This design was run with a modified .lib file in place of the original IHP SG13G2 PDK's. Gate delays, capacitances and power were changed (see the excerpt below), so these are not the results of the original IHP SG13G2. The PDK's .lef, .gds and wire RC files are unchanged.

$ cat config.mk
export PLATFORM = ihp-sg13g2
export DESIGN_NAME = sif_addsub_rsltbuf
export DESIGN_NICKNAME = d
export VERILOG_FILES = /design/src/rtl/sif_pkg.sv /design/src/rtl/sif_fifo_fwft.sv /design/src/rtl/sif_addsub_rsltbuf.sv
export SDC_FILE = /design/constraint.sdc
export NUM_CORES = 1
export LEC_CHECK = 0
export BUFFER_PORTS_ARGS = -buffer_cell sg13g2_buf_2
export CAP_MARGIN = 30
export CORE_UTILIZATION = 60
export DETAILED_ROUTE_END_ITERATION = 7
export LIB_FILES = /design/modified/sg13g2_stdcell_typ_1p20V_25C.lib
export PLACE_DENSITY = 0.81
export SLEW_MARGIN = 10
export SYNTH_ARGS = -nofsm -noshare
export SYNTH_HDL_FRONTEND = slang
export SYNTH_SLANG_ARGS = --single-unit
$ cat constraint.sdc
create_clock -name clk -period 6 [get_ports clk]
set_input_delay 0.3 -clock clk [delete_from_list [all_inputs] [get_ports clk]]
set_output_delay 0.3 -clock clk [all_outputs]
set_load 0.005 [all_outputs]
$ cat src/rtl/sif_pkg.sv
// rtl/sif_pkg.sv - shared helpers for the add/sub result buffer
package sif_pkg;

  // Count values must reach DEPTH itself, hence one bit beyond the address width.
  function automatic int cnt_width(input int depth);
    return $clog2(depth) + 1;
  endfunction

endpackage

$ cat src/rtl/sif_fifo_fwft.sv
// rtl/sif_fifo_fwft.sv - first-word-fall-through FIFO with explicit occupancy and overflow detect
module sif_fifo_fwft
  import sif_pkg::*;
#(
  parameter int WIDTH = 32,
  parameter int DEPTH = 16,
  localparam int CW = cnt_width(DEPTH),
  localparam int AW = $clog2(DEPTH)
) (
  input  logic             clk,
  input  logic             rst_n,
  input  logic             push_i,
  input  logic [WIDTH-1:0] push_dat_i,
  input  logic             pop_i,
  output logic [WIDTH-1:0] rd_dat_o,
  output logic [CW-1:0]    occupancy_o,
  output logic             empty_o,
  output logic             full_o,
  output logic             ovf_o
);

  logic [WIDTH-1:0] mem_q [DEPTH];
  logic [AW-1:0]    wr_ptr_q, wr_ptr_d;
  logic [AW-1:0]    rd_ptr_q, rd_ptr_d;
  logic [CW-1:0]    occ_q, occ_d;
  logic             push_ok;
  logic             pop_ok;

  assign full_o  = (occ_q == CW'(DEPTH));
  assign empty_o = (occ_q == '0);

  // Push is judged against the pre-pop count, so a push at full is dropped
  // even when a pop frees a slot in the same cycle.
  assign push_ok = push_i & ~full_o;
  assign pop_ok  = pop_i & ~empty_o;
  assign ovf_o   = push_i & full_o;

  always_comb begin
    wr_ptr_d = wr_ptr_q + AW'(push_ok);
    rd_ptr_d = rd_ptr_q + AW'(pop_ok);
    occ_d    = occ_q + CW'(push_ok) - CW'(pop_ok);
  end

  always_ff @(posedge clk or negedge rst_n) begin
    if (!rst_n) begin
      wr_ptr_q <= '0;
      rd_ptr_q <= '0;
      occ_q    <= '0;
    end else begin
      wr_ptr_q <= wr_ptr_d;
      rd_ptr_q <= rd_ptr_d;
      occ_q    <= occ_d;
    end
  end

  always_ff @(posedge clk) begin
    if (push_ok) begin
      mem_q[wr_ptr_q] <= push_dat_i;
    end
  end

  assign rd_dat_o    = mem_q[rd_ptr_q];
  assign occupancy_o = occ_q;

endmodule

$ cat src/rtl/sif_addsub_rsltbuf.sv
// rtl/sif_addsub_rsltbuf.sv - credit-gated result buffer presenting a valid/ready stream
module sif_addsub_rsltbuf
  import sif_pkg::*;
#(
  parameter int WIDTH = 32,
  parameter int DEPTH = 16,
  localparam int CW = cnt_width(DEPTH)
) (
  input  logic             clk,
  input  logic             rst_n,
  input  logic             iss_req,
  output logic             iss_gnt,
  input  logic             R_vld,
  input  logic [WIDTH-1:0] R_dat,
  output logic             S_vld,
  output logic [WIDTH-1:0] S_dat,
  input  logic             S_rdy,
  output logic [CW-1:0]    occupancy,
  output logic [CW-1:0]    credits,
  output logic             ovf_err
);

  logic [CW-1:0] credits_q, credits_d;
  logic          ovf_err_q, ovf_err_d;
  logic          pop;
  logic          fifo_empty;
  logic          fifo_full;
  logic          fifo_ovf;

  sif_fifo_fwft #(
    .WIDTH (WIDTH),
    .DEPTH (DEPTH)
  ) u_fifo (
    .clk         (clk),
    .rst_n       (rst_n),
    .push_i      (R_vld),
    .push_dat_i  (R_dat),
    .pop_i       (pop),
    .rd_dat_o    (S_dat),
    .occupancy_o (occupancy),
    .empty_o     (fifo_empty),
    .full_o      (fifo_full),
    .ovf_o       (fifo_ovf)
  );

  assign S_vld = ~fifo_empty;
  assign pop   = S_vld & S_rdy;

  // credits_q resets to DEPTH, so the grant is also gated by rst_n itself.
  assign iss_gnt = rst_n & iss_req & (credits_q != '0);

  always_comb begin
    credits_d = credits_q;
    ovf_err_d = ovf_err_q | fifo_ovf;
    unique case ({iss_gnt, pop})
      2'b10:   credits_d = credits_q - CW'(1);
      2'b01:   if (credits_q != CW'(DEPTH)) credits_d = credits_q + CW'(1);
      default: credits_d = credits_q;
    endcase
  end

  always_ff @(posedge clk or negedge rst_n) begin
    if (!rst_n) begin
      credits_q <= CW'(DEPTH);
      ovf_err_q <= 1'b0;
    end else begin
      credits_q <= credits_d;
      ovf_err_q <= ovf_err_d;
    end
  end

  assign credits = credits_q;
  assign ovf_err = ovf_err_q;

  logic unused_full;
  assign unused_full = fifo_full;

endmodule

$ cat ihp-sg13g2_excerpts/config.mk
# Excerpt of ihp-sg13g2/config.mk
# A value set with ?= is a default, which the design's own settings replace.
export DONT_USE_CELLS += \
sg13g2_lgcp_1 \
sg13g2_sighold \
sg13g2_slgcp_1 \
sg13g2_dfrbp_2
export IO_PLACER_V ?= Metal2
export IO_PLACER_H ?= Metal3
export MIN_ROUTING_LAYER    ?= Metal2
export MAX_ROUTING_LAYER    ?= Metal5
$ cat ihp-sg13g2_excerpts/tech.lef
# Excerpt of ihp-sg13g2/lef/sg13g2_tech.lef
LAYER Metal1
  TYPE ROUTING ;
  DIRECTION HORIZONTAL ;
  PITCH 0.42 ;
  WIDTH 0.16 ;
END Metal1
LAYER Metal2
  TYPE ROUTING ;
  DIRECTION VERTICAL ;
  PITCH 0.48 ;
  WIDTH 0.20 ;
END Metal2
LAYER Metal3
  TYPE ROUTING ;
  DIRECTION HORIZONTAL ;
  PITCH 0.42 ;
  WIDTH 0.20 ;
END Metal3
LAYER Metal4
  TYPE ROUTING ;
  DIRECTION VERTICAL ;
  PITCH 0.48 ;
  WIDTH 0.20 ;
END Metal4
LAYER Metal5
  TYPE ROUTING ;
  DIRECTION HORIZONTAL ;
  PITCH 0.42 ;
  WIDTH 0.20 ;
END Metal5
# Excerpt of ihp-sg13g2/lef/sg13g2_stdcell.lef
SITE CoreSite
  CLASS CORE ;
  SIZE 0.48 BY 3.78 ;
END CoreSite
$ cat ihp-sg13g2_excerpts/setRC.tcl
# Excerpt of ihp-sg13g2/setRC.tcl
# Resistance in kohm and capacitance in pF, per um of wire. Final timing uses extracted values instead.
set_layer_rc -layer Metal2 -resistance 2.53519E-03 -capacitance 1.69121E-04
set_layer_rc -layer Metal3 -resistance 1.54329E-03 -capacitance 1.82832E-04
set_layer_rc -layer Metal4 -resistance 6.31424E-04 -capacitance 1.66454E-04
set_layer_rc -layer Metal5 -resistance 6.84051E-04 -capacitance 8.57431E-05
set_wire_rc -signal -resistance 2.07259E-03 -capacitance 1.73072E-04
set_wire_rc -clock -resistance 2.48603E-03 -capacitance 1.44812E-04
$ cat ihp-sg13g2_excerpts/modified/cells.lib
/* modified .lib (not the original values) */
/* An excerpt, not the whole library; the values are the modified ones that the flow read. Cells:
   for some kinds of gate, the type with the most total area after synthesis of run 1. Some cells of
   the worst setup path after layout of run 1 are included. Some of that path's arcs have their
   delay table, with only the index points near the path's slews and loads. Where several tables fit
   an arc's edges, the slowest sets its delay; tables that set no delay on this path are left out.
   The other tables are samples, cut to their first index points. Other cells, attributes and tables
   are omitted. */
/* /design/modified/sg13g2_stdcell_typ_1p20V_25C.lib (modified) */
library (sg13g2_stdcell_typ_1p20V_25C) {
  delay_model : table_lookup;
  capacitive_load_unit (1,pf);
  leakage_power_unit : "1pW";
  time_unit : "1ns";
  voltage_unit : "1V";
  input_threshold_pct_fall : 50;
  input_threshold_pct_rise : 50;
  nom_voltage : 1.2;
  output_threshold_pct_fall : 50;
  output_threshold_pct_rise : 50;
  slew_lower_threshold_pct_fall : 20;
  slew_lower_threshold_pct_rise : 20;
  slew_upper_threshold_pct_fall : 80;
  slew_upper_threshold_pct_rise : 80;
  power_lut_template (POWER_7x7ds1) {
    variable_1 : input_transition_time;
    variable_2 : total_output_net_capacitance;
  }
  lu_table_template (TIMING_DELAY_7x7ds1) {
    variable_1 : input_net_transition;
    variable_2 : total_output_net_capacitance;
  }
  power_lut_template (passive_POWER_7x1ds1) {
    variable_1 : input_transition_time;
  }
  cell (sg13g2_a21oi_1) {
    area : 9.072;
    cell_leakage_power : 295.351;
    pin (Y) {
      direction : "output";
      function : "!((A1*A2)+B1)";
      timing () {
        related_pin : "A1";
        timing_sense : negative_unate;
        timing_type : combinational;
        cell_rise (TIMING_DELAY_7x7ds1) {
          index_1 ("0.0186, 0.0966");
          index_2 ("0.001, 0.0234");
          values ( \
            "0.0652052, 0.248397", \
            "0.10098, 0.293515" \
          );
        }
      }
    }
    pin (A1) {
      direction : "input";
      capacitance : 0.00382768;
    }
    pin (A2) {
      direction : "input";
      capacitance : 0.00387285;
    }
    pin (B1) {
      direction : "input";
      capacitance : 0.00365543;
    }
  }
  cell (sg13g2_and3_1) {
    area : 12.7008;
    cell_leakage_power : 318.257;
    pin (X) {
      direction : "output";
      function : "(A*B*C)";
      timing () {
        related_pin : "A";
        timing_sense : positive_unate;
        timing_type : combinational;
        cell_rise (TIMING_DELAY_7x7ds1) {
          index_1 ("0.0186, 0.0966");
          index_2 ("0.001, 0.0234");
          values ( \
            "0.141144, 0.259848", \
            "0.191069, 0.310574" \
          );
        }
      }
    }
    pin (A) {
      direction : "input";
      capacitance : 0.00291608;
    }
    pin (B) {
      direction : "input";
      capacitance : 0.00289157;
    }
    pin (C) {
      direction : "input";
      capacitance : 0.00290085;
    }
  }
  cell (sg13g2_buf_1) {
    area : 7.2576;
    pin (X) {
      direction : "output";
      function : "A";
      timing () {
        related_pin : "A";
        timing_sense : positive_unate;
        timing_type : combinational;
        cell_rise (TIMING_DELAY_7x7ds1) {
          index_1 ("0.0966, 0.174, 0.3294, 0.6408");
          index_2 ("0.0234, 0.039, 0.0648, 0.108");
          values ( \
            "0.289502, 0.374177, 0.513499, 0.746947", \
            "0.331311, 0.415825, 0.555381, 0.788517", \
            "0.393246, 0.477601, 0.616526, 0.849388", \
            "0.483076, 0.566707, 0.705456, 0.937453" \
          );
        }
      }
    }
    pin (A) {
      direction : "input";
      capacitance : 0.00262553;
    }
  }
  cell (sg13g2_buf_2) {
    area : 9.072;
    pin (X) {
      direction : "output";
      function : "A";
      timing () {
        related_pin : "A";
        timing_sense : positive_unate;
        timing_type : combinational;
        cell_fall (TIMING_DELAY_7x7ds1) {
          index_1 ("0.0966, 0.174, 0.3294");
          index_2 ("0.001, 0.0468, 0.078");
          values ( \
            "0.188818, 0.310689, 0.379022", \
            "0.235093, 0.36066, 0.429289", \
            "0.300378, 0.435175, 0.503692" \
          );
        }
      }
    }
    pin (A) {
      direction : "input";
      capacitance : 0.00303834;
    }
  }
  cell (sg13g2_buf_8) {
    area : 23.5872;
    cell_leakage_power : 1697.09;
    pin (X) {
      direction : "output";
      function : "A";
      internal_power () {
        related_pin : "A";
        rise_power (POWER_7x7ds1) {
          index_1 ("0.0186, 0.0966");
          index_2 ("0.001, 0.1872");
          values ( \
            "0.031001, 0.0345466", \
            "0.0303904, 0.0328437" \
          );
        }
      }
    }
    pin (A) {
      direction : "input";
      capacitance : 0.0099363;
    }
  }
  cell (sg13g2_dfrbpq_1) {
    area : 48.9888;
    cell_leakage_power : 811.72;
    pin (Q) {
      direction : "output";
      function : "IQ";
      timing () {
        related_pin : "CLK";
        timing_sense : non_unate;
        timing_type : rising_edge;
        cell_rise (TIMING_DELAY_7x7ds1) {
          index_1 ("0.0186, 0.0966");
          index_2 ("0.039, 0.0648");
          values ( \
            "0.264872, 0.336742", \
            "0.303134, 0.374646" \
          );
        }
      }
    }
    pin (CLK) {
      direction : "input";
      capacitance : 0.00288047;
      internal_power () {
        rise_power (passive_POWER_7x1ds1) {
          index_1 ("0.0186, 0.0966");
          values ( \
            "0.0130352, 0.0125794" \
          );
        }
      }
    }
    pin (D) {
      direction : "input";
      capacitance : 0.0014764;
    }
    pin (RESET_B) {
      direction : "input";
      capacitance : 0.00529013;
    }
    ff (IQ,IQN) {
      clear : "RESET_B'";
      clocked_on : "CLK";
      next_state : "D";
    }
  }
  cell (sg13g2_inv_1) {
    area : 5.4432;
    cell_leakage_power : 123.486;
    pin (Y) {
      direction : "output";
      function : "!(A)";
      timing () {
        related_pin : "A";
        timing_sense : negative_unate;
        timing_type : combinational;
        cell_rise (TIMING_DELAY_7x7ds1) {
          index_1 ("0.0186, 0.0966");
          index_2 ("0.001, 0.0234, 0.039");
          values ( \
            "0.0331092, 0.136684, 0.206301", \
            "0.0641318, 0.20508, 0.277471" \
          );
        }
      }
    }
    pin (A) {
      direction : "input";
      capacitance : 0.00412913;
    }
  }
  cell (sg13g2_mux2_1) {
    area : 18.144;
    cell_leakage_power : 438.483;
    pin (X) {
      direction : "output";
      function : "(!S*A0)+(S*A1)";
      internal_power () {
        related_pin : "S";
        rise_power (POWER_7x7ds1) {
          index_1 ("0.0186, 0.0966, 0.174");
          index_2 ("0.001, 0.0234");
          values ( \
            "0.00608144, 0.00633644", \
            "0.00602024, 0.00626231", \
            "0.00599933, 0.00619397" \
          );
        }
      }
    }
    pin (A0) {
      direction : "input";
      capacitance : 0.00283616;
    }
    pin (A1) {
      direction : "input";
      capacitance : 0.0029423;
    }
    pin (S) {
      direction : "input";
      capacitance : 0.00515132;
    }
  }
  cell (sg13g2_mux4_1) {
    area : 38.1024;
    pin (X) {
      direction : "output";
      function : "(A0*(!S0*!S1))+(A1*(S0*!S1))+(A2*(!S0*S1))+(A3*(S0*S1))";
      timing () {
        related_pin : "A2";
        timing_sense : positive_unate;
        timing_type : combinational;
        cell_fall (TIMING_DELAY_7x7ds1) {
          index_1 ("0.0966, 0.174");
          index_2 ("0.001, 0.0234, 0.039");
          values ( \
            "0.367329, 0.514858, 0.587707", \
            "0.413389, 0.56129, 0.634348" \
          );
        }
      }
      timing () {
        related_pin : "S0";
        timing_sense : negative_unate;
        timing_type : combinational;
        when : "(A2 * !A3 * S1)";
        cell_fall (TIMING_DELAY_7x7ds1) {
          index_1 ("0.3294, 0.6408");
          index_2 ("0.001, 0.0234");
          values ( \
            "0.540263, 0.686817", \
            "0.641312, 0.788353" \
          );
        }
      }
    }
    pin (A0) {
      direction : "input";
      capacitance : 0.00283805;
    }
    pin (A1) {
      direction : "input";
      capacitance : 0.00281493;
    }
    pin (A2) {
      direction : "input";
      capacitance : 0.00283667;
    }
    pin (A3) {
      direction : "input";
      capacitance : 0.00289967;
    }
    pin (S0) {
      direction : "input";
      capacitance : 0.00841376;
    }
    pin (S1) {
      direction : "input";
      capacitance : 0.00511841;
    }
  }
  cell (sg13g2_nand2_1) {
    area : 7.2576;
    cell_leakage_power : 189.302;
    pin (Y) {
      direction : "output";
      function : "!(A*B)";
      timing () {
        related_pin : "A";
        timing_sense : negative_unate;
        timing_type : combinational;
        cell_rise (TIMING_DELAY_7x7ds1) {
          index_1 ("0.0186, 0.0966");
          index_2 ("0.001, 0.0234, 0.039");
          values ( \
            "0.0281703, 0.107707, 0.161319", \
            "0.0541949, 0.160596, 0.216121" \
          );
        }
      }
    }
    pin (A) {
      direction : "input";
      capacitance : 0.00274163;
    }
    pin (B) {
      direction : "input";
      capacitance : 0.00282921;
    }
  }
  cell (sg13g2_nor2_1) {
    area : 7.2576;
    cell_leakage_power : 162.53;
    pin (Y) {
      direction : "output";
      function : "!(A+B)";
      timing () {
        related_pin : "A";
        timing_sense : negative_unate;
        timing_type : combinational;
        cell_rise (TIMING_DELAY_7x7ds1) {
          index_1 ("0.0186, 0.0966, 0.174");
          index_2 ("0.001, 0.0234, 0.039");
          values ( \
            "0.0427869, 0.176375, 0.26795", \
            "0.0669228, 0.208121, 0.300003", \
            "0.0800374, 0.23582, 0.328875" \
          );
        }
      }
    }
    pin (A) {
      direction : "input";
      capacitance : 0.00337515;
    }
    pin (B) {
      direction : "input";
      capacitance : 0.00324016;
    }
  }
  cell (sg13g2_o21ai_1) {
    area : 9.072;
    cell_leakage_power : 189.96;
    pin (Y) {
      direction : "output";
      function : "!((A1+A2)*B1)";
      timing () {
        related_pin : "A1";
        timing_sense : negative_unate;
        timing_type : combinational;
        cell_rise (TIMING_DELAY_7x7ds1) {
          index_1 ("0.0186, 0.0966");
          index_2 ("0.001, 0.0234, 0.039");
          values ( \
            "0.0848887, 0.284006, 0.42035", \
            "0.121092, 0.325161, 0.461863" \
          );
        }
      }
    }
    pin (A1) {
      direction : "input";
      capacitance : 0.00367499;
    }
    pin (A2) {
      direction : "input";
      capacitance : 0.00364125;
    }
    pin (B1) {
      direction : "input";
      capacitance : 0.0034985;
    }
  }
  cell (sg13g2_or2_1) {
    area : 9.072;
    cell_leakage_power : 152.81;
    pin (X) {
      direction : "output";
      function : "(A+B)";
      timing () {
        related_pin : "A";
        timing_sense : positive_unate;
        timing_type : combinational;
        cell_rise (TIMING_DELAY_7x7ds1) {
          index_1 ("0.0186, 0.0966, 0.174");
          index_2 ("0.001, 0.0234");
          values ( \
            "0.0698947, 0.151703", \
            "0.115978, 0.198435", \
            "0.145696, 0.229231" \
          );
        }
      }
    }
    pin (A) {
      direction : "input";
      capacitance : 0.00345625;
    }
    pin (B) {
      direction : "input";
      capacitance : 0.00321597;
    }
  }
  cell (sg13g2_tiehi) {
    area : 7.2576;
    cell_leakage_power : 95.8091;
    pin (L_HI) {
      direction : "output";
      function : "1";
    }
  }
  cell (sg13g2_xnor2_1) {
    area : 14.5152;
    cell_leakage_power : 260.988;
    pin (Y) {
      direction : "output";
      function : "!(A^B)";
      timing () {
        related_pin : "A";
        timing_sense : non_unate;
        timing_type : combinational;
        cell_rise (TIMING_DELAY_7x7ds1) {
          index_1 ("0.0186, 0.0966, 0.174");
          index_2 ("0.001, 0.0234, 0.039");
          values ( \
            "0.0902975, 0.309449, 0.458736", \
            "0.136017, 0.362848, 0.512739", \
            "0.164418, 0.408969, 0.560155" \
          );
        }
      }
    }
    pin (A) {
      direction : "input";
      capacitance : 0.00787051;
    }
    pin (B) {
      direction : "input";
      capacitance : 0.00712363;
    }
  }
}
(results with the modified .lib)
======== Word level (Yosys, flattened, before mapping) ========
Memories as Yosys holds them, arrays and structs flattened.
Cells that the tools add are included.
storage, ports and cells
  bits in registers ....................... 19
  bits in latches ......................... 0
  logic and storage cells ................. 34
  output and inout port bits .............. 45
  input port bits ......................... 37
  memories kept ........................... 1
  RAM bits ................................ 512
  memory bits (read-only) ................. 0
operators by class
  $add $sub $neg .......................... 6
  eq/ne operators ......................... 5
  magnitude comparators ................... 0
  divide/modulo/power cells ............... 0
  bitwise gates (word level) .............. 9
  reduce and logical (&&, ||, !) cells .... 4
  shift operators ......................... 0
  mux-type cells .......................... 4
  multiply operators ...................... 0
memories
  memory        depth  bits a word  rd ports  clocked after Yosys merged registers in  write ports  line                 text
  u_fifo.mem_q  16     32           1         0                                        1            sif_fifo_fwft.sv:22  logic [WIDTH-1:0] mem_q [DEPTH];
operator list
  kind                 number
  $pmux 5 s2           1
  $add 4x1->4          2
  $and 1x1->1          6
  $add 5x1->5          1
  $add 5x1->5 const B  1
  $eq 5x5->1 const B   1
  $logic_not 5->1      1
  $mux 5               1
  $ne 5x5->1 const B   1
  $reduce_bool 5->1    1
  $sub 5x1->5          1
  $sub 5x1->5 const B  1
  $eq 2x1->1 const B   1
  $eq 2x2->1 const B   1
  $mux 1               2
  $ne 2x2->1 const B   1
  $not 1->1            2
  $reduce_and 2->1     1
  $reduce_bool 2->1    1
  $or 1x1->1           1

======== Depth between registers and ports, before layout ========
Gate-level depths: netlist of run 1.
  depth in word-level cells ............... 6
  mapped depth ............................ 9
  depth with buffers taken out ............ 5

======== Hierarchy ========
Synthesis of run 1 repeated with hierarchy kept, for this count alone.
second synthesis, totals
  cell total of the unflattened synthesis .. 1,581
  area total of the unflattened synthesis .. 46,165.0 µm²
modules (own cells, without submodules)
  module              area an instance (µm²)  cells an instance  instances
  sif_fifo_fwft       45,508.2                1,543              1
  sif_addsub_rsltbuf  656.8                   38                 1

======== Worst setup path before layout of run 1 ========
OpenSTA, ideal clock, no wires.
  kind .................................... flip-flop to flip-flop
  start ................................... register u_fifo.occ_q[2] (netlist: u_fifo.occupancy_o[2])
  end ..................................... memory u_fifo.mem_q[12][10]
  data required time ...................... 5,867 ps
  path slack .............................. 3,882 ps
  library setup time ...................... 133 ps
  period minus slack after synthesis ...... 2,118 ps
  arrival ................................. 1,985 ps
  stages on the path, launching flop included .. 10
  cells stage by stage .................... dfrbpq_1 buf_8 or4_2 o21ai_1 buf_8 nor3_2 nand3_1 buf_8 buf_16 mux2_1
on the way
  word-level cells in the longest chain between the ends .. 5
ends and longest elaborated chain
  item                          line                 text
  start: declaration            sif_fifo_fwft.sv:25  logic [CW-1:0] occ_q, occ_d;
  start signal: assignment      sif_fifo_fwft.sv:48  occ_q <= '0;
  start signal: assignment      sif_fifo_fwft.sv:52  occ_q <= occ_d;
  $eq 5x5->1                    sif_fifo_fwft.sv:29  assign full_o = (occ_q == CW'(DEPTH));
  $not 1->1                     sif_fifo_fwft.sv:34  assign push_ok = push_i & ~full_o;
  $and 1x1->1                   sif_fifo_fwft.sv:34
  $mux 1                        sif_fifo_fwft.sv:57  if (push_ok) begin
  $mux 1 (not written as such)  sif_fifo_fwft.sv:58  mem_q[wr_ptr_q] <= push_dat_i;
  end: declaration              sif_fifo_fwft.sv:22
No other way between the ends.

======== Worst setup path in the final report of run 1 ========
  start ................................... register u_fifo.rd_ptr_q[2]
  end ..................................... output S_dat[1]
on the way
  word-level cells in the longest chain between the ends .. 1
ends and longest elaborated chain
  item                      line                      text
  start: declaration        sif_fifo_fwft.sv:24       logic [AW-1:0] rd_ptr_q, rd_ptr_d;
  start signal: assignment  sif_fifo_fwft.sv:51       rd_ptr_q <= rd_ptr_d;
  $mem_v2 16x32             -
  end: declaration          sif_addsub_rsltbuf.sv:16  output logic [WIDTH-1:0] S_dat,
No other way between the ends.

======== The excerpt's cells in the synthesized netlist of run 1 ========
instances and area
  cell type                      number  total area (µm²)
  dfrbpq_1                       531     26,013.1
  mux2_1                         513     9,307.9
  mux4_1                         160     6,096.4
  buf_8                          58      1,368.1
  buf_1                          76      551.6
  buf_2                          24      217.7
  xnor2_1                        13      188.7
  nand2_1                        16      116.1
  a21oi_1                        10      90.7
  nor2_1                         7       50.8
  o21ai_1                        5       45.4
  inv_1                          7       38.1
  and3_1                         2       25.4
  or2_1                          2       18.1
  tiehi                          1       7.3
  types not in the excerpt (20)  65      1,262.7
  all cells                      1,490   45,398.0

======== Slew, load and delay along the final worst setup path of run 1 ========
Extracted parasitics: loads include the wires, and delays are computed at the effective capacitance, not at the whole load.
launch
  kind .................................... flip-flop to output port
  launch clock arrival .................... 0.9730 ns
arcs
  cell type  arc     edges       wire delay to the input (ns)  input slew (ns)  fanout  load capacitance (pF)  cell delay (ns)  arrival at the output (ns)
  dfrbpq_1   CLK->Q  rise->rise  0.0000                        0.0526           7       0.0399                 0.2837           1.2568
  buf_1      A->X    rise->rise  0.0004                        0.1667           6       0.0482                 0.4615           1.7186
  buf_1      A->X    rise->rise  0.0003                        0.3906           4       0.0365                 0.4814           2.2004
  buf_1      A->X    rise->rise  0.0004                        0.3017           6       0.0733                 0.6507           2.8515
  mux4_1     S0->X   rise->fall  0.0012                        0.5861           1       0.0056                 0.6537           3.5064
  mux4_1     A2->X   fall->fall  0.0000                        0.1050           1       0.0132                 0.4524           3.9588
  buf_2      A->X    fall->fall  0.0003                        0.1455           1       0.0103                 0.2433           4.2025
end of the path
  arrival ................................. 4.2026 ns
  data required time ...................... 5.7000 ns
  path slack .............................. 1.4974 ns

(results with the modified .lib)
==> metrics, run 1 <==
FF-to-FF setup slack=2300 ps; Simple-Gate Fraction of Synth Area=under 10%; Syn Std Cell Area=roughly 45000 um2; WL/cell=35.0 um; total clock sinks=531; Setup Viol. Count Final=0; most common library cells after synthesis=531 x dfrbpq_1, 513 x mux2_1, 160 x mux4_1; RSZ-0062 raised after global routing=false; vias in the first global route=15.3k; max-fanout violation count=1; core region area=74700 um2; num tapcells=0; Metal3 wire len=34200 um; Die W=310 um; Num CTS Buffers=84; status=finished with violations; #FFs+latches synth=between 500 and 600; clock skew=roughly 19 ps; count of final hold-check violations=0; Slew @ Worst Pin=1160 ps; largest net degree at the start of global routing=17; via/cell ratio=6.17; Initial Util=60.8%; Crit. Startpoint=u_fifo.rd_ptr_q[2]$_DFF_PN0_; Register Area=26000 um2; clock latency on the worst-skew pair=980 ps; critical path type=flip-flop to output port; Synth Flop Type=dfrbpq_1; post-synthesis xor/xnor area fraction=0.448%; global-route wire length before repair=118000 um; Slew headroom=53.9%; share of layout cells above drive strength 1=8.93%; initial antenna violation count=0; hold depth=1; clock root buffer=buf_8; Antenna Violating Nets Remaining=0; Reg-to-Reg End=u_fifo.mem_q[3][29]$_DFFE_PP_; die area=96100 um2; Pre-antenna DRT Iters=4; count of cell types in the netlist=35; total global-route track usage=10.5%; Data arrival, critical path=between 4000 and 5000 ps; maxcap violations=0; # rows=72; Ant. Diodes=0; hpwl dp=55500 um; mux cell area share after synthesis=33.9%; top-count cell post-synth=dfrbpq_1; Req. time, crit path=5700 ps; # port buffers=81; setup TNS=0 ps; CP Launch Type=flip-flop; Worst Hold Class=flip-flop to flip-flop; Worst Setup End Kind=output port; post-synthesis compound-gate area fraction=0.380%; DR iter-0 viols=572; Mean Syn Cell Area=roughly 30 um2; number of remaining DRC errors=0; TritonCTS clock tree=built; IO Count=82; sequential share of the synthesized area=57.3%; CTS clk-pin slew, worst paths=around 50 ps; via total after detailed routing=13.8k; Final nets=2253; Max Fanout on Critical Path=7; multi-input logic area=16400 um2; Synthesis Warnings=1; # fillers=2819; pwr dens=289 nW/um2; final core utilization=between 70% and 80%; WL Metal4=around 850 um; Final Cycle Share=between 70% and 80%; gpl congestion=0.502; deepest clock path buffer count=3; CP endpoint=S_dat[1]; Tmin final=4500 ps; largest family of logic cells by synthesized area=multiplexers; Synth top area share=57.3%; Slew Limit Fails=0; FF-to-FF Start=u_fifo.occupancy_o[1]$_DFF_PN0_; f_max=222 MHz; chip height=310 um; Overflow after GRT=0; P_leak=3130 nW; Detailed Route WL=78100 um; Synth area leaders=dfrbpq_1 57%, mux2_1 21%, mux4_1 13%; reg2reg path depth=8; failing checks=fanout limit; VDD IR max=4850 uV; cell count after synthesis=~1.5k; min-delay src=ovf_err$_DFF_PN0_; CTS HTree Levels=4; largest area contributor in the netlist=dfrbpq_1; area grow syn2layout=17.4%; Post-CTS Resized=0; WL Metal2=43000 um
## flip-flops by register name, summed over array words and instances (netlist names)
name and count:
credits 5, u_fifo.rd_ptr_q 4, ovf_err 1, u_fifo.wr_ptr_q 4, u_fifo.occupancy_o 5, u_fifo.mem_q 512
## kinds of logic after synthesis
kind of cell	count (synthesis)
buffers and inverters	190
xor gates and xnor gates	14
muxes	673
DFF	531
AOI/OAI and AO/OA	18
and+or+nand+nor	63
other	1
## per-layer routing
layer	global-route usage (%)	share of wire, %
Metal5	0	0.046
Metal4	0.0264	1.1
Metal3	16.7	44
Metal2	26.2	55
## report_power, final
group	internal [mW]	switching, mW
Sequential	8.35	0.683
Clock	1.96	1.18
Combinational	1.80	1.41
## worst max-delay path, cell delays in order (launching register included)
cell and delay, ps:
dfrbpq_1 280, buf_1 460, buf_1 480, buf_1 650, mux4_1 650, mux4_1 450, buf_2 240
## what timing repair did
action,4_1_cts,5_1_grt
setup buffers,0,0
hold endpoints to repair,149,0
hold buffers,36,0
## layout by cell type (no fill, tap or decap)
cell / n
dlygate4sd3_1: 36
buf_16: 96
nand2b_1: 3
a21oi_2: 1
nor3_1: 4
nand3_1: 7
dfrbpq_1: 531
o21ai_1: 5
nand4_1: 5
nor4_2: 1
xor2_1: 1
buf_4: 1
or4_2: 1
nand2_1: 16
or4_1: 1
mux4_1: 160
buf_8: 1
or2_1: 2
nor2b_2: 2
nor2b_1: 3
and4_1: 1
inv_2: 2
a22oi_1: 2
tiehi: 512
buf_2: 89
inv_4: 1
xnor2_1: 13
and3_1: 2
inv_1: 7
nor3_2: 2
mux2_1: 513
a21oi_1: 10
nand3b_1: 1
nor2_2: 2
nor4_1: 3
nor2_1: 7
buf_1: 184
## final cells by class
class / instances / share of cell area [%]
inverter: 9 / 0.0987
clock inverter: 1 / 0.0204
tie: 512 / 6.97
sequential: 531 / 48.8
clock buffer: 97 / 8.21
timing repair buffer: 310 / 5.15
multi-input combinational: 768 / 30.7
## how the worst min path moves through the flow
stage,end,slack [ps]
3_5_place_dp,ovf_err$_DFF_PN0_,300
6_report,ovf_err$_DFF_PN0_,310
2_1_floorplan,ovf_err$_DFF_PN0_,290
4_1_cts,credits[3]$_DFFE_PN0P_,250
3_3_place_gp,ovf_err$_DFF_PN0_,290
5_1_grt,u_fifo.mem_q[15][5]$_DFFE_PP_,330
## stage by stage
step | total power [mW] | setup slack [ps] | instances | hold slack [ps] | instance area, um2
2_1_floorplan | 11.3 | 3880 | 2001 | 290 | 49100
3_3_place_gp | 12.2 | 2450 | 2094 | 294 | 48300
3_5_place_dp | 12.3 | 2290 | 2094 | 302 | 48300
4_1_cts | 15.4 | 1380 | 2228 | 253 | 53300
5_1_grt | 15.9 | 1220 | 2228 | 334 | 53300
6_report | 15.4 | 1500 | 2228 | 314 | 53300
Note: power is estimated with default switching activity, not from simulation.
==> run 2, diff against run 1 <==
Settings changed: ABC_AREA set to 1.
Clock period 6 ns to 4.6 ns, I/O delays scaled along.
(results with the modified .lib)
==> metrics, run 2 <==
area grow syn2layout=15.7%; f_max=240 MHz; Slew headroom=70.2%; CTS HTree Levels=4; VDD IR max=roughly 7500 uV; Synthesis Warnings=1; Final nets=3796; most frequent cells in the layout=539 x a21oi_1, 531 x dfrbpq_1, 512 x tiehi, 466 x nor2_1, 395 x o21ai_1; largest net degree at the start of global routing=17; Die W=between 300 and 400 um; max-fanout violation count=1; Syn Std Cell Area=48600 um2; final setup margin=436 ps; die area=102000 um2; min-delay src=iss_req; Final Instance Count excl. Fillers=3771; sequential share of the synthesized area=53.5%; gpl congestion=0.478; most common library cells after synthesis=539 x a21oi_1, 531 x dfrbpq_1, 466 x nor2_1; via total after detailed routing=22.7k; setup TNS=0 ps; Worst Setup End Kind=output port; post-CTS setup buffers=0; Num CTS Buffers=84; Antenna Violating Nets Remaining=0; pwr dens=384 nW/um2; share of layout cells above drive strength 1=7.03%; Synth Flop Type=dfrbpq_1; pre-CTS setup slack=1350 ps; critical path type=flip-flop to output port; FF-to-FF Start=u_fifo.occupancy_o[2]$_DFF_PN0_; total global-route track usage=12.5%; global-route wire length before repair=154000 um; count of final hold-check violations=0; clock latency on the worst-skew pair=760 ps; core region area=79500 um2; TritonCTS clock tree=built; Ant. Diodes=0; Synth area leaders=dfrbpq_1 54%, a21oi_1 10%, o21ai_1 7.4%; via/cell ratio=6.03; Pre-antenna DRT Iters=5; max FFs per register=512; #FFs+latches synth=531; total clock sinks=531; WL/cell=26.0 um; hold_ws=232 ps; count of cell types in the netlist=31; cell count after synthesis=2956; initial antenna violation count=0; maxcap violations=0; # rows=74; Data arrival, critical path=between 3000 and 4000 ps; Initial Util=61.1%; placed instance count=3638; hpwl dp=71700 um; final core utilization=70.7%; clock skew=13.5 ps; DR iter-0 viols=1506; Crit. Startpoint=u_fifo.rd_ptr_q[2]$_DFF_PN0_; most common cell after layout, fill and taps aside=a21oi_1; Slew @ Worst Pin=747 ps; Slew Limit Fails=0; CP Launch Type=flip-flop; vias in the first global route=roughly 22k; CTS clk-pin slew, worst paths=60 ps; Mean Syn Cell Area=16.4 um2; P_leak=3290 nW; largest area contributor in the netlist=dfrbpq_1; deepest clock path buffer count=3; num tapcells=0; number of remaining DRC errors=0; status=finished with violations; Tmin final=between 4000 and 5000 ps; Final Cycle Share=90.5%; Max Fanout on Critical Path=8; failing checks=fanout limit; # fillers=3477; clock root buffer=buf_16; Overflow after GRT=0; multi-input logic area=17000 um2; Post-CTS Resized=0; Synth top area share=53.5%; # port buffers=81; Req. time, crit path=4370 ps; Worst Hold Class=input pin to flip-flop; top-count cell post-synth=a21oi_1; Setup Viol. Count Final=0; Register Area=26000 um2; Detailed Route WL=98100 um; RSZ-0062 raised after global routing=false; chip height=approximately 320 um; IO Count=82; Most flops, register=u_fifo.mem_q
==> run 2: cell types whose count changed after synthesis, sizes merged, moves of 23 or more <==
| cell | before | now |
|---|---|---|
| a21oi | 11 | 560 |
| mux2 | 513 | 11 |
| nor2 | 9 | 497 |
| o21ai | 5 | 395 |
| nand2 | 16 | 227 |
| inv | 9 | 197 |
| mux4 | 160 | 0 |
| buf | 181 | 273 |
| nand3 | 7 | 69 |
| nor2b | 5 | 55 |
| nor3 | 6 | 56 |
| nand2b | 3 | 28 |
| nand3b | 1 | 24 |
==> run 2: worst max-delay path, stage by stage (launching register included) <==
cell and delay, ps:
dfrbpq_1 260, buf_1 480, buf_1 490, buf_1 440, buf_1 460, mux2_1 450
o21ai_1 200, a22oi_1 180, buf_2 230
==> run 2: timing repair <==
item                                   4_1_cts  5_1_grt
endpoints found under the hold margin      225        0
setup endpoints to repair                    0        0
hold buffers                                35        0
==> run 2: per-layer routing <==
metal,GRT usage [%],routed length (um)
Metal2,32.0,50500
Metal3,18.8,41500
Metal4,0.513,6000
Metal5,0,45
==> run 2: final cells by class <==
cell class,instances,share of cell area [%]
clock buffer,97,7.82
clock inverter,1,0.0194
inverter,197,1.93
multi-input combinational,1954,30.2
sequential,531,46.3
tie,512,6.61
timing repair buffer,479,7.11
==> run 2: kinds of logic (layout without fill, tap and decap cells) <==
group,after synthesis,after routing,share of synthesized area [%]
compound gates,974,974,18.5
simple gates,957,957,15.7
flops,531,531,53.5
buf+inv,470,774,11.5
xor+xnor,12,12,0.358
mux,11,11,0.411
other cells,1,512,0.0149
==> run 2: metrics by stage <==
| stage | power [mW] | area [um2] |
|---|---|---|
| after global routing | 22.6 | 56200 |
| after floorplan | 15.8 | 52300 |
| after detailed placement | 17.4 | 51200 |
| after CTS | 21.5 | 56200 |
| final | 21.6 | 56200 |
| after global placement | 17.0 | 51200 |
==> run 2: where the power goes <==
group	switching (mW)	internal [mW]	total [mW]
Combinational	3.66	1.94	5.60
Clock	1.56	2.56	4.12
Sequential	0.852	11.0	11.9
==> run 2: path summary, 6_finish.rpt <==
kind	to	slack (ps)	depth (start not counted)
worst min register to register	ovf_err$_DFF_PN0_	330	1
max in group asynchronous	u_fifo.rd_ptr_q[2]$_DFF_PN0_	3240	3
worst max register to register	u_fifo.mem_q[9][15]$_DFFE_PP_	1240	12
worst min-delay path	credits[0]$_DFFE_PN0P_	230	6
worst max-delay path	S_dat[11]	440	8
min in group asynchronous	credits[2]$_DFFE_PN0P_	600	2
==> run 3, diff against run 2 <==
Settings changed: CAP_MARGIN 30 to unset.
Clock period 4.6 ns to 5.3 ns, I/O delays scaled along.
(results with the modified .lib)
==> metrics, run 3 (synthesis results as in run 2) <==
setup TNS=0 ps; Data arrival, critical path=approximately 4100 ps; P_leak=about 3300 nW; TritonCTS clock tree=built; critical path type=flip-flop to output port; die area=102000 um2; global-route wire length before repair=roughly 150000 um; Worst Setup End Kind=output port; clock share of power=19.1%; clock root buffer=buf_16; area grow syn2layout=15.7%; count of final hold-check violations=0; max FFs per register=512; # hold bufs at CTS=35; placed instance count=3640; Crit. Startpoint=u_fifo.rd_ptr_q[2]$_DFF_PN0_; Pre-antenna DRT Iters=5; share of layout cells above drive strength 1=7.08%; WL/cell=25.7 um; Slowest cell on crit path=buf_1; Final nets=3798; Buf/Inv on CP=6; Tmin final=4390 ps; Num CTS Buffers=between 80 and 90; Detailed Route WL=97000 um; CP Launch Type=flip-flop; CP delay by family, top=buffers and inverters; Max Fanout on Critical Path=8; Final Cycle Share=roughly 83%; P_sw=5.22 mW; initial antenna violation count=0; Setup Viol. Count Final=0; Placed Area=approximately 51000 um2; maxcap violations=0; num tapcells=0; pwr dens=332 nW/um2; Worst Hold Class=input pin to flip-flop; number of remaining DRC errors=0; Most flops, register=u_fifo.mem_q; CTS clk-pin slew, worst paths=~50 ps; total clock sinks=531; # port buffers=81; via/cell ratio=5.99; f_max=228 MHz; gpl congestion=0.481; Ant. Diodes=0; largest net degree at the start of global routing=17; Initial Util=about three fifths; # rows=74; most frequent cells in the layout=539 x a21oi_1, 531 x dfrbpq_1, 512 x tiehi, 466 x nor2_1, 395 x o21ai_1; total global-route track usage=about 12%; Overflow after GRT=0; chip height=between 300 and 400 um; crit-path max cell delay=500 ps; DR iter-0 viols=approximately 1.3k; via total after detailed routing=between 20k and 25k; CTS HTree Levels=4; VDD IR max=4040 uV; final instance area=56200 um2; Post-CTS Resized=0; Slew headroom=70.8%; Slew @ Worst Pin=approximately 730 ps; failing checks=fanout limit; IO Count=slightly above 80; clock skew=14.3 ps; status=finished with violations; max-fanout violation count=1; hpwl dp=71800 um; Die W=320 um; switch share=28.0%; Req. time, crit path=roughly 5000 ps; total chip power=between 15 and 20 mW; core region area=just under 80000 um2; Logic pwr share=between 20% and 30%; Final Instance Count excl. Fillers=about 3.8k; Antenna Violating Nets Remaining=0; min-delay src=iss_req; hold_ws=between 200 and 250 ps; most common cell after layout, fill and taps aside=a21oi_1; Sequential Power Share=55.1%; Slew Limit Fails=0; worst-path cell chain=buf_1 > buf_1 > buf_1 > buf_1 > buf_1 > nor2_1 > nor3_1 > nor2_1 > o21ai_1 > nand2b_1 > o21ai_1 > buf_2; FF-to-FF Start=u_fifo.occupancy_o[2]$_DFF_PN0_; RSZ-0062 raised after global routing=false; vias in the first global route=22.2k; clock latency on the worst-skew pair=760 ps; deepest clock path buffer count=3; most used cell, CP=buf_1; internal power=13.5 mW; post-CTS setup buffers=0
## run 3: worst reg2reg max path, stage by stage, from the launching register on
cell and delay [ps]:
dfrbpq_1 280, nor3_2 110, inv_2 80, nor3_2 50, nor2_2 180, inv_4 90
nor2_1 120, nand2_2 130, nor2_1 250, buf_2 470, buf_1 570, buf_1 570
nand2_1 170, o21ai_1 80
## run 3: per-stage QoR
stage / util, % / worst slack (ps)
2_1_floorplan: - / 3340
3_3_place_gp: 64.5 / 1840
3_5_place_dp: 64.5 / 1800
4_1_cts: 70.7 / 918
5_1_grt: 70.7 / 492
6_report: 70.7 / 907
## run 3: final timing paths
check | to | cells after the start | slack, ps
worst min-delay path | credits[1]$_DFFE_PN0P_ | 7 | 240
min in group asynchronous | credits[3]$_DFFE_PN0P_ | 2 | 640
worst min register to register | ovf_err$_DFF_PN0_ | 1 | 330
worst max-delay path | S_dat[19] | 12 | 910
worst max register to register | u_fifo.mem_q[8][31]$_DFFE_PP_ | 13 | 2000
max in group asynchronous | u_fifo.rd_ptr_q[0]$_DFF_PN0_ | 3 | 4000
## run 3: layout make-up
type                    count  area [um2]
clock buffers              97        4400
clock inverters             1        10.9
fillers                  3506       23300
inverters                 197        1090
multi-input cells        1954       17000
flip-flops and latches    531       26000
tie cells                 512        3720
repair buffers            481        4000
## run 3: power groups by stage
stage | Clock [mW] | Combinational, mW | Sequential [mW]
final | 3.56 | 4.83 | 10.3
after detailed placement | 0 | 4.69 | 10.4
after CTS | 3.57 | 4.78 | 10.3
after floorplan | 0 | 3.56 | 10.1
after global routing | 3.72 | 5.41 | 10.4
after global placement | 0 | 4.47 | 10.3
## run 3: routing by layer
layer	part of all wire, %	vias up	track usage, %	routed length (um)
Metal5	0.019	-	0	18
Metal4	5.7	6	0.650	5580
Metal3	43	861	19.1	42100
Metal2	51	10400	30.8	49400
Metal1	-	11300	-	-
